===== src/rtl/op_sequencer_if.sv =====
// Bus between the push-button/switch front end and the instruction sequencer.
// The front end (master) drives keys and switches; the sequencer (slave) drives datapath controls.
interface op_sequencer_if #(
   parameter int ADDR_W  = 4,
   parameter int OPCNT_W = 8
);
   logic               key_exec_lvl;
   logic               key_show_lvl;
   logic [3:0]         sw_codop;
   logic [ADDR_W-1:0]  sw_dst;
   logic [ADDR_W-1:0]  sw_src_a;
   logic [ADDR_W-1:0]  sw_src_b;

   logic [ADDR_W-1:0]  addr_a;
   logic [ADDR_W-1:0]  addr_b;
   logic [ADDR_W-1:0]  write_reg;
   logic               sel_imm;
   logic               alu_en;
   logic               reg_we;
   logic               show_valid;
   logic               busy;
   logic [OPCNT_W-1:0] op_count;
   logic [2:0]         state;

   modport master (
      output key_exec_lvl, key_show_lvl, sw_codop, sw_dst, sw_src_a, sw_src_b,
      input  addr_a, addr_b, write_reg, sel_imm, alu_en, reg_we,
             show_valid, busy, op_count, state
   );

   modport slave (
      input  key_exec_lvl, key_show_lvl, sw_codop, sw_dst, sw_src_a, sw_src_b,
      output addr_a, addr_b, write_reg, sel_imm, alu_en, reg_we,
             show_valid, busy, op_count, state
   );
endinterface


===== src/rtl/op_sequencer.sv =====
// Turns debounced execute/show key levels into single-cycle strobes and sequences
// each instruction through latch, decode, ALU execute and register write-back.
module op_sequencer #(
   parameter int ADDR_W  = 4,
   parameter int OPCNT_W = 8
) (
   input logic           clk,
   input logic           rst,
   op_sequencer_if.slave bus
);

   typedef enum logic [2:0] {
      IDLE    = 3'd0,
      DECODE  = 3'd1,
      EXEC    = 3'd2,
      WRITE   = 3'd3,
      RELEASE = 3'd4,
      SHOW    = 3'd5
   } state_e;

   state_e             state_q;
   state_e             state_d;
   logic               execPrev_q;
   logic               showPrev_q;
   logic               riseExec;
   logic               riseShow;
   logic [3:0]         opCodop_q;
   logic [ADDR_W-1:0]  opDst_q;
   logic [ADDR_W-1:0]  opSrcA_q;
   logic [ADDR_W-1:0]  opSrcB_q;
   logic               aluEn_q;
   logic               regWe_q;
   logic               showValid_q;
   logic               busy_q;
   logic [OPCNT_W-1:0] opCount_q;
   logic               liveSel;
   logic [3:0]         selCode;

   // Prev registers reset to 1 so a key held through reset never looks like a fresh press.
   always_comb begin
      riseExec = bus.key_exec_lvl & ~execPrev_q;
      riseShow = bus.key_show_lvl & ~showPrev_q;
   end

   always_comb begin
      state_d = IDLE;
      case (state_q)
         IDLE: begin
            if (riseExec) begin
               state_d = DECODE;
            end else if (riseShow) begin
               state_d = SHOW;
            end else begin
               state_d = IDLE;
            end
         end
         DECODE:  state_d = EXEC;
         EXEC:    state_d = WRITE;
         WRITE:   state_d = RELEASE;
         RELEASE: state_d = bus.key_exec_lvl ? RELEASE : IDLE;
         SHOW:    state_d = bus.key_show_lvl ? SHOW : IDLE;
         default: state_d = IDLE;
      endcase
   end

   // Strobes are registered from the next state so they line up exactly with their state.
   always_ff @(posedge clk) begin
      if (rst) begin
         state_q     <= IDLE;
         execPrev_q  <= 1'b1;
         showPrev_q  <= 1'b1;
         opCodop_q   <= '0;
         opDst_q     <= '0;
         opSrcA_q    <= '0;
         opSrcB_q    <= '0;
         aluEn_q     <= 1'b0;
         regWe_q     <= 1'b0;
         showValid_q <= 1'b0;
         busy_q      <= 1'b0;
         opCount_q   <= '0;
      end else begin
         state_q     <= state_d;
         execPrev_q  <= bus.key_exec_lvl;
         showPrev_q  <= bus.key_show_lvl;
         if (state_q == IDLE && riseExec) begin
            opCodop_q <= bus.sw_codop;
            opDst_q   <= bus.sw_dst;
            opSrcA_q  <= bus.sw_src_a;
            opSrcB_q  <= bus.sw_src_b;
         end
         aluEn_q     <= (state_d == EXEC);
         regWe_q     <= (state_d == WRITE);
         showValid_q <= (state_d == SHOW);
         busy_q      <= (state_d == DECODE) || (state_d == EXEC) || (state_d == WRITE);
         if (state_d == WRITE) begin
            opCount_q <= opCount_q + OPCNT_W'(1);
         end
      end
   end

   // Idle and show modes display the live switch selection; otherwise the latched instruction drives the bank.
   always_comb begin
      liveSel     = (state_q == IDLE) || (state_q == SHOW);
      selCode     = liveSel ? bus.sw_codop : opCodop_q;
      bus.addr_a  = liveSel ? bus.sw_dst   : opSrcA_q;
      bus.addr_b  = liveSel ? bus.sw_src_b : opSrcB_q;
      bus.sel_imm = selCode[3] | (selCode[1] & (~selCode[0] | selCode[2]));
   end

   assign bus.write_reg  = opDst_q;
   assign bus.alu_en     = aluEn_q;
   assign bus.reg_we     = regWe_q;
   assign bus.show_valid = showValid_q;
   assign bus.busy       = busy_q;
   assign bus.op_count   = opCount_q;
   assign bus.state      = state_q;

endmodule


===== src/flat_wrapper.sv =====
// flat-port wrapper written by rule: the top's interface ports become plain ports
module op_sequencer_flat 
#(
   parameter int ADDR_W  = 4,
   parameter int OPCNT_W = 8
)
  (clk, rst, bus_key_exec_lvl, bus_key_show_lvl, bus_sw_codop, bus_sw_dst, bus_sw_src_a, bus_sw_src_b, bus_addr_a, bus_addr_b, bus_write_reg, bus_sel_imm, bus_alu_en, bus_reg_we, bus_show_valid, bus_busy, bus_op_count, bus_state);
  op_sequencer_if #(.ADDR_W(ADDR_W), .OPCNT_W(OPCNT_W)) bus_i ();
  input logic clk;
  input logic rst;
  input wire logic [$bits(bus_i.key_exec_lvl)-1:0] bus_key_exec_lvl;
  input wire logic [$bits(bus_i.key_show_lvl)-1:0] bus_key_show_lvl;
  input wire logic [$bits(bus_i.sw_codop)-1:0] bus_sw_codop;
  input wire logic [$bits(bus_i.sw_dst)-1:0] bus_sw_dst;
  input wire logic [$bits(bus_i.sw_src_a)-1:0] bus_sw_src_a;
  input wire logic [$bits(bus_i.sw_src_b)-1:0] bus_sw_src_b;
  output wire logic [$bits(bus_i.addr_a)-1:0] bus_addr_a;
  output wire logic [$bits(bus_i.addr_b)-1:0] bus_addr_b;
  output wire logic [$bits(bus_i.write_reg)-1:0] bus_write_reg;
  output wire logic [$bits(bus_i.sel_imm)-1:0] bus_sel_imm;
  output wire logic [$bits(bus_i.alu_en)-1:0] bus_alu_en;
  output wire logic [$bits(bus_i.reg_we)-1:0] bus_reg_we;
  output wire logic [$bits(bus_i.show_valid)-1:0] bus_show_valid;
  output wire logic [$bits(bus_i.busy)-1:0] bus_busy;
  output wire logic [$bits(bus_i.op_count)-1:0] bus_op_count;
  output wire logic [$bits(bus_i.state)-1:0] bus_state;
  assign bus_i.key_exec_lvl = bus_key_exec_lvl;
  assign bus_i.key_show_lvl = bus_key_show_lvl;
  assign bus_i.sw_codop = bus_sw_codop;
  assign bus_i.sw_dst = bus_sw_dst;
  assign bus_i.sw_src_a = bus_sw_src_a;
  assign bus_i.sw_src_b = bus_sw_src_b;
  assign bus_addr_a = bus_i.addr_a;
  assign bus_addr_b = bus_i.addr_b;
  assign bus_write_reg = bus_i.write_reg;
  assign bus_sel_imm = bus_i.sel_imm;
  assign bus_alu_en = bus_i.alu_en;
  assign bus_reg_we = bus_i.reg_we;
  assign bus_show_valid = bus_i.show_valid;
  assign bus_busy = bus_i.busy;
  assign bus_op_count = bus_i.op_count;
  assign bus_state = bus_i.state;
  op_sequencer #(.ADDR_W(ADDR_W), .OPCNT_W(OPCNT_W)) u_core (.clk(clk), .rst(rst), .bus(bus_i));
endmodule

===== config.mk =====
export PLATFORM = asap7
export DESIGN_NAME = op_sequencer_flat
export DESIGN_NICKNAME = d
export VERILOG_FILES = /design/src/rtl/op_sequencer_if.sv /design/src/rtl/op_sequencer.sv /design/src/flat_wrapper.sv
export SDC_FILE = /design/constraint.sdc
export NUM_CORES = 1
export LEC_CHECK = 0
export BUFFER_PORTS_ARGS = -buffer_cell BUFx2_ASAP7_75t_R
export CORE_MARGIN = 1
export CORE_UTILIZATION = 45
export CORNER = TC
export CTS_CLUSTER_DIAMETER = 5
export DETAILED_ROUTE_END_ITERATION = 12
export GPL_TIMING_DRIVEN = 0
export PLACE_DENSITY = 0.71
export SYNTH_ARGS = -nofsm -noshare
export SYNTH_HDL_FRONTEND = slang
export SYNTH_SLANG_ARGS = --single-unit

===== constraint.sdc =====
# times in ps, capacitances in fF
create_clock -name clk -period 570 [get_ports clk]
set_clock_uncertainty 20 [all_clocks]
set_input_delay 28.5 -clock clk [delete_from_list [all_inputs] [get_ports clk]]
set_output_delay 28.5 -clock clk [all_outputs]
set_load 1 [all_outputs]

===== asap7_excerpts/config.mk =====
# Excerpt of asap7/config.mk
# The design's config.mk overrides what is set with ?=.
export DONT_USE_CELLS          = *x1p*_ASAP7* *xp*_ASAP7*
export DONT_USE_CELLS          += SDF* ICG*
export PLACE_DENSITY ?= 0.60
export MIN_ROUTING_LAYER       ?= M2
export MIN_CLK_ROUTING_LAYER   ?= M4
export MAX_ROUTING_LAYER       ?= M7

===== asap7_excerpts/tech.lef =====
# Excerpt of asap7/lef/asap7_tech_1x_201209.lef
LAYER M1
  TYPE ROUTING ;
  DIRECTION VERTICAL ;
  PITCH 0.036 ;
  WIDTH 0.018 ;
END M1
LAYER M2
  TYPE ROUTING ;
  DIRECTION HORIZONTAL ;
  WIDTH 0.018 ;
  PITCH 0.045 0.036 ;
END M2
LAYER M3
  TYPE ROUTING ;
  DIRECTION VERTICAL ;
  PITCH 0.036 ;
  WIDTH 0.018 ;
END M3
LAYER M4
  TYPE ROUTING ;
  DIRECTION HORIZONTAL ;
  PITCH 0.048 ;
  WIDTH 0.024 ;
END M4
LAYER M5
  TYPE ROUTING ;
  DIRECTION VERTICAL ;
  PITCH 0.048 ;
  WIDTH 0.024 ;
END M5
LAYER M6
  TYPE ROUTING ;
  DIRECTION HORIZONTAL ;
  PITCH 0.064 ;
  WIDTH 0.032 ;
END M6
LAYER M7
  TYPE ROUTING ;
  DIRECTION VERTICAL ;
  PITCH 0.064 ;
  WIDTH 0.032 ;
  TYPE ROUTING ;
  DIRECTION VERTICAL ;
END M7
# Excerpt of asap7/lef/asap7sc7p5t_28_R_1x_220121a.lef
SITE asap7sc7p5t
  CLASS CORE ;
  SIZE 0.054 BY 0.270 ;
END asap7sc7p5t

===== asap7_excerpts/setRC.tcl =====
# Excerpt of asap7/setRC.tcl
# Resistance in kohm and capacitance in fF, per um of wire. Final timing uses extracted values instead.
set_layer_rc -layer M2 -resistance 4.62311E-02 -capacitance 1.84542E-01
set_layer_rc -layer M3 -resistance 3.63251E-02 -capacitance 1.53955E-01
set_layer_rc -layer M4 -resistance 2.03083E-02 -capacitance 1.89434E-01
set_layer_rc -layer M5 -resistance 1.93005E-02 -capacitance 1.71593E-01
set_layer_rc -layer M6 -resistance 1.18619E-02 -capacitance 1.76146E-01
set_layer_rc -layer M7 -resistance 1.25311E-02 -capacitance 1.47030E-01
set_wire_rc -signal -resistance 3.23151E-02 -capacitance 1.73323E-01
set_wire_rc -clock -resistance 5.13971E-02 -capacitance 1.44549E-01

===== asap7_excerpts/cells.lib =====
/* Parts of the Liberty data used for synthesis and timing (excerpt, values as in the source).
   Cells: for some kinds of gate, the type with the most instances after synthesis of the first run.
   It also covers part of the worst setup path after layout of the first run. Some of that path's
   arcs have their delay table, in full. Where several tables fit an arc's edges, the slowest sets
   its delay; tables that set no delay on this path are left out. Further tables are examples, with
   their first few index points only. Units and nominal conditions, the same in each file, are given
   once. Other cells, attributes and tables are omitted. */
/* asap7/lib/NLDM/asap7sc7p5t_INVBUF_RVT_TT_nldm_220122.lib.gz */
library (asap7sc7p5t_INVBUF_RVT_TT_nldm_211120) {
  delay_model : table_lookup;
  capacitive_load_unit (1,ff);
  leakage_power_unit : "1pW";
  time_unit : "1ps";
  voltage_unit : "1V";
  nom_temperature : 25;
  nom_voltage : 0.7;
  operating_conditions (PVT_0P7V_25C) {
    process : 1;
    temperature : 25;
    voltage : 0.7;
  }
  cell (INVx1_ASAP7_75t_R) {
    area : 0.04374;
    leakage_power () {
      value : 51.1588;
    }
    pin (Y) {
      direction : output;
      function : "!A";
      max_capacitance : 46.08;
    }
    pin (A) {
      direction : input;
      capacitance : 0.619928;
    }
  }
}
/* asap7/lib/NLDM/asap7sc7p5t_OA_RVT_TT_nldm_211120.lib.gz */
library (asap7sc7p5t_OA_RVT_TT_nldm_211120) {
  lu_table_template (delay_template_7x7_x1) {
    variable_1 : input_net_transition;
    variable_2 : total_output_net_capacitance;
  }
  cell (OA21x2_ASAP7_75t_R) {
    area : 0.10206;
    pin (Y) {
      direction : output;
      function : "(A1 * B) + (A2 * B)";
      max_capacitance : 92.16;
      timing () {
        related_pin : "B";
        timing_sense : positive_unate;
        timing_type : combinational;
        when : "(A1 * !A2)";
        cell_fall (delay_template_7x7_x1) {
          index_1 ("5, 10, 20, 40, 80, 160, 320");
          index_2 ("1.44, 2.88, 5.76, 11.52, 23.04, 46.08, 92.16");
          values ( \
            "16.9089, 19.8966, 25.0504, 34.6623, 53.4749, 90.9577, 165.795", \
            "18.7101, 21.695, 26.8477, 36.534, 55.3382, 92.8392, 167.642", \
            "22.3075, 25.2924, 30.4652, 40.0904, 58.9273, 96.4172, 171.268", \
            "28.3945, 31.4929, 36.7573, 46.3906, 65.257, 102.726, 177.593", \
            "36.7889, 40.1235, 45.6043, 55.4034, 74.2957, 111.751, 186.578", \
            "48.1863, 51.918, 57.7729, 67.7989, 86.6876, 124.128, 198.964", \
            "63.6884, 67.9923, 74.4557, 84.8882, 103.901, 141.344, 216.153" \
          );
        }
      }
    }
    pin (A1) {
      direction : input;
      capacitance : 0.554684;
    }
    pin (A2) {
      direction : input;
      capacitance : 0.584891;
    }
    pin (B) {
      direction : input;
      capacitance : 0.572654;
    }
  }
}
/* asap7/lib/NLDM/asap7sc7p5t_SEQ_RVT_TT_nldm_220123.lib */
library (asap7sc7p5t_SEQ_RVT_TT_nldm_220123) {
  lu_table_template (delay_template_7x7) {
    variable_1 : input_net_transition;
    variable_2 : total_output_net_capacitance;
  }
  power_lut_template (passive_power_template_7x1) {
    variable_1 : input_transition_time;
  }
  cell (DFFHQNx1_ASAP7_75t_R) {
    area : 0.2916;
    leakage_power () {
      value : 229.737;
    }
    pin (QN) {
      direction : output;
      function : "IQN";
      max_capacitance : 46.08;
      timing () {
        related_pin : "CLK";
        timing_sense : non_unate;
        timing_type : rising_edge;
        cell_rise (delay_template_7x7) {
          index_1 ("5, 10, 20, 40, 80, 160, 320");
          index_2 ("0.72, 1.44, 2.88, 5.76, 11.52, 23.04, 46.08");
          values ( \
            "46.8856, 51.7585, 59.6949, 73.0025, 96.6372, 142.289, 233.065", \
            "48.6113, 53.4897, 61.4278, 74.7336, 98.3684, 144.016, 234.801", \
            "51.8696, 56.7494, 64.6866, 77.9935, 101.628, 147.28, 238.056", \
            "57.2704, 62.1524, 70.0953, 83.3979, 107.046, 152.682, 243.462", \
            "64.7174, 69.5804, 77.5282, 90.8352, 114.478, 160.117, 250.894", \
            "74.8327, 79.7006, 87.6505, 100.964, 124.6, 170.263, 261.046", \
            "88.0252, 92.9301, 100.866, 114.184, 137.832, 183.475, 274.383" \
          );
        }
      }
    }
    pin (CLK) {
      direction : input;
      capacitance : 0.474736;
      internal_power () {
        when : "(!D * !QN)";
        fall_power (passive_power_template_7x1) {
          index_1 ("5, 10");
          values ( \
            "0.573837, 0.570405" \
          );
        }
      }
    }
    pin (D) {
      direction : input;
      capacitance : 0.558822;
    }
    ff (IQN,IQNN) {
      clocked_on : "CLK";
      next_state : "!D";
    }
  }
}
/* asap7/lib/NLDM/asap7sc7p5t_SIMPLE_RVT_TT_nldm_211120.lib.gz */
library (asap7sc7p5t_SIMPLE_RVT_TT_nldm_211120) {
  power_lut_template (power_template_7x7_x1) {
    variable_1 : input_transition_time;
    variable_2 : total_output_net_capacitance;
  }
  cell (NAND2x1_ASAP7_75t_R) {
    area : 0.08748;
    leakage_power () {
      value : 91.2355;
    }
    pin (Y) {
      direction : output;
      function : "(!A) + (!B)";
      max_capacitance : 46.08;
      internal_power () {
        related_pin : "B";
        rise_power (power_template_7x7_x1) {
          index_1 ("5, 10");
          index_2 ("0.72, 1.44");
          values ( \
            "0.193895, 0.201608", \
            "0.186267, 0.19231" \
          );
        }
      }
    }
    pin (A) {
      direction : input;
      capacitance : 0.990183;
    }
    pin (B) {
      direction : input;
      capacitance : 0.990331;
    }
  }
}

# After elaboration in Yosys (flattened, before gate mapping)
# Index checks and enable logic that the tools add are counted.
totals:
  reg_bits: 33
  latchBits: 0
  mem_bits_rw: 0
  romBits: 0
  inputBits: 20
  output_inout_bits: 28
  word_cells: 43
  memories: 0
op_classes:
  n_addsub: 1
  mul: 0
  div_mod_pow: 0
  n_lt_le_gt_ge: 0
  eq_ne: 9
  shifts: 0
  n_mux: 8
  n_bitwise: 8
  reduce_logical: 5
op_table:
  columns: ["operator", "count"]
  rows:
  - ["$pmux 3 s6", 1]
  - ["$eq 3x2->1 const B", 4]
  - ["$mux 3", 4]
  - ["$mux 4", 3]
  - ["$eq 3x3->1 const B", 3]
  - ["$add 8x1->8 const B", 1]
  - ["$eq 3x1->1 const B", 2]
  - ["$and 1x1->1", 3]
  - ["$logic_not 3->1", 1]
  - ["$logic_or 1x1->1", 3]
  - ["$not 1->1", 3]
  - ["$or 1x1->1", 2]
  - ["$logic_and 1x1->1", 1]

# Depth between registers and ports, before layout
# Gate-level depths: netlist of the first run.
logic_depth:
  word_depth: 8
  depth_mapped: 6
  ltp_nobuf: 4

# Worst setup path before layout of the first run
# Ideal clock, no wire load.
synth_timing:
  kind: "reg-to-output"
  from: "register u_core.state_q[0] (netlist: u_core.bus.state[0])"
  to: "output port bus_addr_a[0]"
  t_arrival_ps: 207.7
  t_required_ps: 521.5
  path_slack_ps: 313.8
  path_stages_with_launch: 7
  n_path_buf: 2
  path_cell_list: "DFFHQNx1 BUFx4f NOR2x1 OAI21x1 BUFx3 NAND2x1 OA21x2"
synth_between:
  elab_chain_cells: 3
synth_rtl:
  columns: ["item", "line", "source"]
  rows:
  - ["start, declared", "op_sequencer.sv:21", "state_e state_q;"]
  - ["start signal, assigned", "op_sequencer.sv:82", "state_q <= state_d;"]
  - ["$eq 3x3->1 or $logic_not 3->1 (tied branches)", "op_sequencer.sv:103", "liveSel = (state_q == IDLE) || (state_q == SHOW);"]
  - ["$logic_or 1x1->1 *", "op_sequencer.sv:103", null]
  - ["$mux 4 *", "op_sequencer.sv:105", "bus.addr_a = liveSel ? bus.sw_dst : opSrcA_q;"]
  - ["end, declared", "flat_wrapper.sv:17", "output wire logic [$bits(bus_i.addr_a)-1:0] bus_addr_a;"]
# Every way passes the cells marked *; elsewhere a longest branch is shown, timed or not.

# Final worst setup path of the first run
# Same ends and word-level chain as after synthesis.

# Cells and area after synthesis of the first run, for the excerpt's cell types
synth_cells_by_type:
  columns: ["cell_type", "count", "total_area_um2"]
  rows:
  - ["DFFHQNx1", 33, 9.623]
  - ["NAND2x1", 23, 2.012]
  - ["INVx1", 22, 0.962]
  - ["OA21x2", 10, 1.021]
  - ["types not in the excerpt (24)", 79, 8.179]
  - ["total", 167, 21.797]

# Slew, load and delay along the final worst setup path of the first run
# With extracted wires. A load is pins plus wire; the timer also models wire resistance, so a delay can differ from the table's value at that load.
layout_launch:
  kind: "reg-to-output"
  launch_clock_arrival_ps: 50.0
layout_path_arcs:
  columns: ["cell_type", "arc", "edges", "wire_delay_in_ps", "input_slew_ps", "load_cap_fF", "arc_delay_ps"]
  rows:
  - ["DFFHQNx1", "CLK->QN", "rise->rise", 0.0, 29.0, 1.70, 60.6]
  - ["BUFx4f", "A->Y", "rise->rise", 0.1, 27.1, 10.15, 30.3]
  - ["NOR2x1", "A->Y", "rise->fall", 1.5, 28.6, 1.80, 20.1]
  - ["OAI21x1", "A1->Y", "fall->rise", 0.1, 21.4, 9.38, 48.7]
  - ["BUFx3", "A->Y", "rise->rise", 1.6, 90.6, 8.22, 43.8]
  - ["NAND2x1", "B->Y", "rise->fall", 1.3, 31.1, 0.70, 11.6]
  - ["OA21x2", "B->Y", "fall->fall", 0.1, 13.0, 0.55, 17.9]
  - ["BUFx2", "A->Y", "fall->fall", 0.0, 8.5, 1.17, 19.1]
layout_path_end:
  t_arrival_ps: 306.9
  t_required_ps: 521.5
  path_slack_ps: 214.6

==> flow_summary.json, run 1 <==
{
  "status": "finished, final reports clean",
  "seq_area_frac_synth_pct": 44.1,
  "fin_cells": 294,
  "avgViaCountPerCell": 5.87,
  "layout.nets": 263,
  "grtUsageTotal_pct": 7.16,
  "path_clk_slew_ps": 29,
  "crit_arrival_ps": 307,
  "synth_area_leaders": "DFFHQNx1, NAND2x1, OA211x2",
  "dpl.hpwl_microns": 330,
  "worst_ep_required_time_ps": 522,
  "hold_path.class": "input port to flop",
  "worst-path-buf-inv": 3,
  "dp_cells": 263,
  "drc_errors": 0,
  "ys.flop_type": "DFFHQNx1",
  "antenna_left": 0,
  "ys_types": 28,
  "die_h_microns": 8.96,
  "vias": 1725,
  "grt_start_max_net_pins": 11,
  "area_growth_pct": 32.4,
  "overflow": 0,
  "ios": 48,
  "fin_total_pwr_w": 0.000155,
  "cts-root-buf": "BUFx2",
  "largest_register_ffs": 8,
  "drive_gt1_share_pct": 54.5,
  "leakagePower_nw": 27.0,
  "timing.final.hold_violations": 0,
  "power_density_nw_per_um2": 5380,
  "synth_xor_xnor_area_share_pct": 2.27,
  "synth_largest_area_cell": "DFFHQNx1",
  "drt_first_pass_iters": 2,
  "synthArstFlopShare_pct": 0,
  "tritoncts": "done",
  "synth.most_common_cell": "DFFHQNx1",
  "io_buffers": 46,
  "slew_viol_final": 0,
  "critPathLaunchType": "flop",
  "yosys-top-cells-count": "DFFHQNx1, NAND2x1, INVx1",
  "placed_cell_area_sq_um": 26.6,
  "synth_comb_area_leader": "simple AND/OR/NAND/NOR gates",
  "cts_resized": 0,
  "ys_warn_count": 1,
  "end_kind": "output pin",
  "htreeDepth": 2,
  "synth_top_area_share_pct": 44.1,
  "synth_compound_area_share_pct": 19.3,
  "die_x_microns": 8.96,
  "clock.fmax_mhz": 2810,
  "tns_ps": 0,
  "die-area_sq_um": 80.3,
  "rows": 25,
  "design_area_sq_um": 28.9,
  "crit_family": "buffers and inverters",
  "postSynthAreaPerCell_sq_um": 0.131,
  "clk_latency_ps": 50,
  "setup_viol": 0,
  "tightest_slew_ps": 90.6,
  "synthCells": 167,
  "diodes": 0,
  "synth_fa_ha_area_share_pct": 0,
  "grt_pass1_vias": 1787,
  "critical_path.max_fanout": 10,
  "crit_slowest_cell": "DFFHQNx1",
  "initial_utilization_pct": 46.7,
  "first_iter_violations": 22,
  "core-area_sq_um": 46.7,
  "slowest_delay_ps": 61,
  "ys_ff_latch": 33,
  "synthSimpleGateAreaFrac_pct": 25.2,
  "grt_pass1_wl_microns": 726,
  "slew_headroom_pct": 71.7,
  "fin_crit_sh_pct": 62.4,
  "cap_violations": 0,
  "wl_per_cell_microns": 1.49,
  "cts_buffer_depth": 2,
  "syn-cell-area_sq_um": 21.8,
  "crit_chain": "BUFx4f -> NOR2x1 -> OAI21x1 -> BUFx3 -> NAND2x1 -> OA21x2 -> BUFx2",
  "rsz0062_at_grt": "false",
  "clock-sinks": 33,
  "ir_worst_vdd_uv": 1290,
  "gp_congestion": 0.511,
  "drt-total-wl_microns": 439,
  "crit_type": "flop to output pin",
  "syn_nets": 187,
  "cts_inserted_buffers": 5,
  "fin_crit_ps": 355
}
==> worst register-to-register path: cells and delay by family (launching register included) <==
family	cells	stage delay (ps)
flip-flops	1	58
AO/OA/AOI/OAI	1	28
AND/OR/NAND/NOR	3	92
buffers and inverters	2	56
==> cells by family after synthesis <==
kind of cell    after synthesis
xor+xnor                      3
flops                        33
buf+inv                      33
simple gates                 59
compound gates               39
==> through the flow <==
step | hold slack, ps | util (%) | setup WS (ps)
3_3_place_gp | 32.8 | 57.0 | 278
5_1_grt | 0.0452 | 61.9 | 203
3_5_place_dp | 33.6 | 57.0 | 276
2_1_floorplan | 19.2 | - | 314
4_1_cts | 2.40 | 61.9 | 216
6_report | 3.93 | 61.9 | 215
==> repair_timing <==
item,in CTS,in global routing
hold buffers,23,0
endpoints found under the setup margin,0,0
setup buffers,0,0
hold endpoints to repair,22,0
==> final cells by class <==
| class | count | area (sq um) |
|---|---|---|
| fillers | 280 | 17.8 |
| multi-input cells | 101 | 10.2 |
| repair buffers | 69 | 5.03 |
| inverters | 24 | 1.09 |
| well taps | 50 | 1.46 |
| flip-flops and latches | 33 | 9.62 |
| plain buffers | 9 | 0.889 |
| clock buffers | 8 | 0.583 |
==> placed cells by master, fill, tap and decap left out <==
cell type  count
AND2x2         5
BUFx4f         1
XNOR2x2        2
BUFx2         80
NAND2x2        1
XNOR2x1        1
OA211x2       17
INVx3          1
OR2x2          6
AND5x1         1
DFFHQNx1      33
OR3x1          4
OAI21x1        4
NAND2x1       23
AND4x2         3
OR4x1          2
BUFx6f         2
OR5x1          2
INVx1         22
AND4x1         1
AND3x1         6
NOR2x1         4
BUFx3          3
AO21x1         7
AOI21x1        1
INVx2          1
OA21x2        10
AND2x4         1
==> layer usage <==
layer  routed length, microns  part of all wire (%)  global-route usage [%]
M7                          0                     0                       0
M6                          0                     0                       0
M5                         29                   6.6                    3.68
M4                         33                   7.5                    2.62
M3                        220                    50                    14.9
M2                        157                    36                    13.7
==> worst paths after layout <==
check / cells after the start / endpoint / from / slack, ps
min reg2reg: 2 / u_core.bus.op_count[7] / u_core.bus.op_count[7] / 50
max reg2reg: 6 / u_core.opSrcB_q[1] / u_core.bus.state[2] / 305
min: 3 / u_core.opSrcA_q[0] / bus_sw_src_a[0] / 4
max: 7 / bus_addr_a[0] / u_core.bus.state[0] / 215
==> report_power, final <==
part | switching (W) | internal [W] | leakage (nW)
sequential | 0.00000210 | 0.0000738 | 7.31
clock | 0.0000215 | 0.0000140 | 0.546
combinational | 0.0000197 | 0.0000241 | 19.2
Note: power is estimated with default switching activity, not from simulation.
==> inputs of run 2 (changes only) <==
- clock period: 570 -> 360 ps (I/O delays scaled with it)
==> flow_summary.json, run 2 (synthesis results as in run 1) <==
{
  "die_h_microns": 8.96,
  "clock-sinks": 33,
  "end_kind": "output pin",
  "status": "finished, final reports clean",
  "layout.nets": 280,
  "fillCellCount": 269,
  "dp_cells": 263,
  "slew_headroom_pct": 71.2,
  "path_clk_slew_ps": 28,
  "ir_worst_vdd_uv": 2080,
  "crit_slowest_cell": "DFFHQNx1",
  "diodes": 0,
  "post-cts-setup-buffers": 0,
  "hold_buffers": 40,
  "worst_hold_slack_ps": 2.99,
  "layout_common_cells": "BUFx2, DFFHQNx1, NAND2x1",
  "hold_path.class": "input port to flop",
  "largest_register_ffs": 8,
  "timing.final.hold_violations": 0,
  "crit_arrival_ps": 306,
  "ios": 48,
  "area_growth_pct": 38.1,
  "fin_crit_sh_pct": 95.5,
  "grt_start_max_net_pins": 11,
  "critical_path.max_fanout": 10,
  "clock.fmax_mhz": 2910,
  "htreeDepth": 2,
  "dpl.hpwl_microns": 330,
  "leakagePower_nw": 28.3,
  "crit_type": "flop to output pin",
  "die-area_sq_um": 80.3,
  "crit_chain": "BUFx4f -> NOR2x1 -> OAI21x1 -> BUFx3 -> NAND2x1 -> OA21x2 -> BUFx2",
  "drt-total-wl_microns": 463,
  "core-area_sq_um": 46.7,
  "clk_latency_ps": 49,
  "wl_per_cell_microns": 1.49,
  "final_util_pct": 64.5,
  "cts_buffer_depth": 2,
  "overflow": 0,
  "slowest_delay_ps": 60,
  "fin_cells": 311,
  "avgViaCountPerCell": 5.81,
  "grt_pass1_vias": 1916,
  "cap_violations": 0,
  "whs_path_depth": 4,
  "drive_gt1_share_pct": 57.5,
  "setup_viol": 0,
  "io_buffers": 46,
  "grt_pass1_wl_microns": 761,
  "antenna_left": 0,
  "rsz0062_at_grt": "false",
  "drc_errors": 0,
  "rows": 25,
  "die_x_microns": 8.96,
  "tritoncts": "done",
  "critPathLaunchType": "flop",
  "r2r_cells": 7,
  "vias": 1806,
  "slew_viol_final": 0,
  "initial_utilization_pct": 46.7,
  "cts-root-buf": "BUFx2",
  "cts_resized": 0,
  "grtUsageTotal_pct": 7.52,
  "fin_crit_ps": 344,
  "tns_ps": 0,
  "worst_ep_required_time_ps": 322,
  "fin_total_pwr_w": 0.000249,
  "first_iter_violations": 27,
  "tightest_slew_ps": 92.1,
  "final_common_cell": "BUFx2",
  "cts_inserted_buffers": 5,
  "gp_congestion": 0.511,
  "drt_first_pass_iters": 3,
  "power_density_nw_per_um2": 8280
}
-- run 2: metal layers --
layer | GRT usage (%) | routed length (microns) | vias up | part of all wire [%]
M4 | 2.62 | 36 | 40 | 7.8
M3 | 16.6 | 242 | 110 | 52
M5 | 3.63 | 28 | 0 | 6.0
M1 | - | - | 738 | -
M7 | 0 | 0 | - | 0
M6 | 0 | 0 | 0 | 0
M2 | 13.5 | 155 | 918 | 33
-- run 2: path summary, 6_finish.rpt --
path	start	to	slack, ps
setup / recovery	u_core.bus.state[0]	bus_addr_b[2]	16
hold / removal	rst	u_core.bus.show_valid	3
hold reg to reg	u_core.bus.op_count[7]	u_core.bus.op_count[7]	50
setup reg to reg	u_core.bus.state[2]	u_core.bus.busy	83
-- run 2: worst max-delay path: cells and delay by family (launching register included) --
family / cells / cell delay, ps
simple gates: 2 / 31
buf+inv: 3 / 94
flops: 1 / 60
compound gates: 2 / 67
-- run 2: layout make-up --
class / instances / area (sq um) / area share, %
plain buffers: 9 / 0.889 / 2.95
clock buffers: 8 / 0.583 / 1.94
inverters: 24 / 1.09 / 3.63
multi-input cells: 101 / 10.2 / 33.8
flip-flops and latches: 33 / 9.62 / 32.0
well taps: 50 / 1.46 / 4.84
repair buffers: 86 / 6.27 / 20.8
-- run 2: power breakdown --
| group | switching (W) | internal (W) | total [W] |
|---|---|---|---|
| Sequential | 0.00000334 | 0.000117 | 0.000120 |
| Combinational | 0.0000324 | 0.0000407 | 0.0000732 |
| Clock | 0.0000336 | 0.0000223 | 0.0000559 |
| Total | 0.0000693 | 0.000180 | 0.000249 |
-- run 2: through the flow --
stage	instance area [sq um]	setup WS [ps]
2_1_floorplan	21.8	110
3_5_place_dp	26.6	76.4
3_3_place_gp	26.6	78.0
6_report	30.1	16.1
4_1_cts	30.1	16.0
5_1_grt	30.1	3.86
==> inputs of run 3 (changes only) <==
- CORE_ASPECT_RATIO: unset -> 0.8
==> flow_summary.json, run 3 (synthesis results as in run 1) <==
{
  "ir_worst_vdd_uv": 2960,
  "antenna_left": 0,
  "fin_cells": 305,
  "cap_violations": 0,
  "worst_ep_required_time_ps": 322,
  "area_growth_pct": 37.3,
  "fin_crit_sh_pct": 95.8,
  "tns_ps": 0,
  "clock-sinks": 33,
  "die_x_microns": 9.78,
  "die-area_sq_um": 80.4,
  "initial_utilization_pct": 47.5,
  "grt_pass1_vias": 1752,
  "largest_register_ffs": 8,
  "crit_chain": "BUFx4f -> NOR2x1 -> OAI21x1 -> BUFx3 -> NAND2x1 -> OA21x2 -> BUFx2",
  "rows": 22,
  "setup_viol": 0,
  "critPathLaunchType": "flop",
  "design_area_sq_um": 29.9,
  "dp_cells": 257,
  "tightest_slew_ps": 90.1,
  "io_buffers": 46,
  "layout_common_cells": "BUFx2, DFFHQNx1, NAND2x1",
  "path_clk_slew_ps": 31,
  "hold_path.class": "input port to flop",
  "tritoncts": "done",
  "gp_congestion": 0.531,
  "end_kind": "output pin",
  "ios": 48,
  "timing.final.hold_violations": 0,
  "dr_wl_m3_microns": 201,
  "clock.fmax_mhz": 2900,
  "leakagePower_nw": 28.3,
  "cts_inserted_buffers": 5,
  "crit_slowest_cell": "DFFHQNx1",
  "final_common_cell": "BUFx2",
  "cts_buffer_depth": 2,
  "worst_hold_slack_ps": 0.403,
  "drc_errors": 0,
  "fillCellCount": 271,
  "first_iter_violations": 20,
  "critical_path.max_fanout": 10,
  "wl_m4_microns": 43,
  "slowest_delay_ps": 61,
  "htreeDepth": 2,
  "drive_gt1_share_pct": 57.5,
  "core-area_sq_um": 45.9,
  "cts-root-buf": "BUFx2",
  "status": "finished, final reports clean",
  "wl_m2_microns": 173,
  "placed_cell_area_sq_um": 26.4,
  "drt-total-wl_microns": 455,
  "slew_viol_final": 0,
  "dpl.hpwl_microns": 317,
  "diodes": 0,
  "crit_type": "flop to output pin",
  "cts_resized": 0,
  "power_density_nw_per_um2": 8370,
  "avgViaCountPerCell": 6.06,
  "wl_per_cell_microns": 1.49,
  "grt_start_max_net_pins": 11,
  "slew_headroom_pct": 71.8,
  "vias": 1848,
  "crit_arrival_ps": 307,
  "grtUsageTotal_pct": 7.08,
  "die_h_microns": 8.23,
  "fin_total_pwr_w": 0.000250,
  "drt_first_pass_iters": 4,
  "post-cts-setup-buffers": 0,
  "clk_latency_ps": 51,
  "overflow": 0,
  "rsz0062_at_grt": "false",
  "layout.nets": 280,
  "grt_pass1_wl_microns": 734,
  "fin_crit_ps": 345
}
==> run 3: cell counts in the layout (fill, tap and decap cells not counted) <==
No cell type changed its count.
==> run 3: repair_timing <==
item | 4_1_cts | 5_1_grt
setup endpoints to repair | 0 | 2
endpoints found under the hold margin | 23 | 0
hold buffers | 40 | 0
==> run 3: area by class of cell <==
class | instances | area (sq um) | share of cell area [%]
clock buffers | 8 | 0.583 | 1.95
inverters | 24 | 1.09 | 3.65
multi-input cells | 101 | 10.2 | 34.0
repair buffers | 86 | 6.27 | 20.9
plain buffers | 9 | 0.889 | 2.97
well taps | 44 | 1.28 | 4.29
flip-flops and latches | 33 | 9.62 | 32.1
==> run 3: final timing paths <==
check	depth (start not counted)	endpoint	slack [ps]	start
worst max-delay path	7	bus_addr_b[2]	15	u_core.bus.state[0]
worst min-delay path	4	u_core.bus.show_valid	0.4	rst
worst max register to register	7	u_core.bus.state[0]	82	u_core.bus.state[2]
worst min register to register	2	u_core.bus.op_count[7]	49	u_core.bus.op_count[7]
==> run 3: report_power, final <==
group / internal [W] / leakage [nW] / switching [W]
registers: 0.000117 / 7.31 / 0.00000342
logic: 0.0000407 / 20.4 / 0.0000322
clock network: 0.0000222 / 0.546 / 0.0000349
==> run 3: per-layer routing <==
layer  track usage [%]  vias to the layer above  share of wire (%)
M6                   0                        0                  0
M1                   -                      738                  -
M2                14.1                      957                 38
M5                4.40                        0                8.1
M4                3.53                       40                9.5
M3                13.0                      113                 44
M7                   0                        -                  0
==> run 3: per-stage QoR <==
| stage | setup slack, ps | util [%] |
|---|---|---|
| detailed placement | 74.7 | 57.6 |
| global placement | 74.4 | 57.6 |
| CTS | 11.6 | 65.3 |
| global route | 1.17 | 65.3 |
| floorplan | 110 | - |
| finish | 15.3 | 65.3 |
==> run 3: worst max-delay path: cells and delay by family, from the launching register on <==
kind	cells	cell delay, ps
simple gates	2	32
buf+inv	3	95
compound gates	2	66
flops	1	61
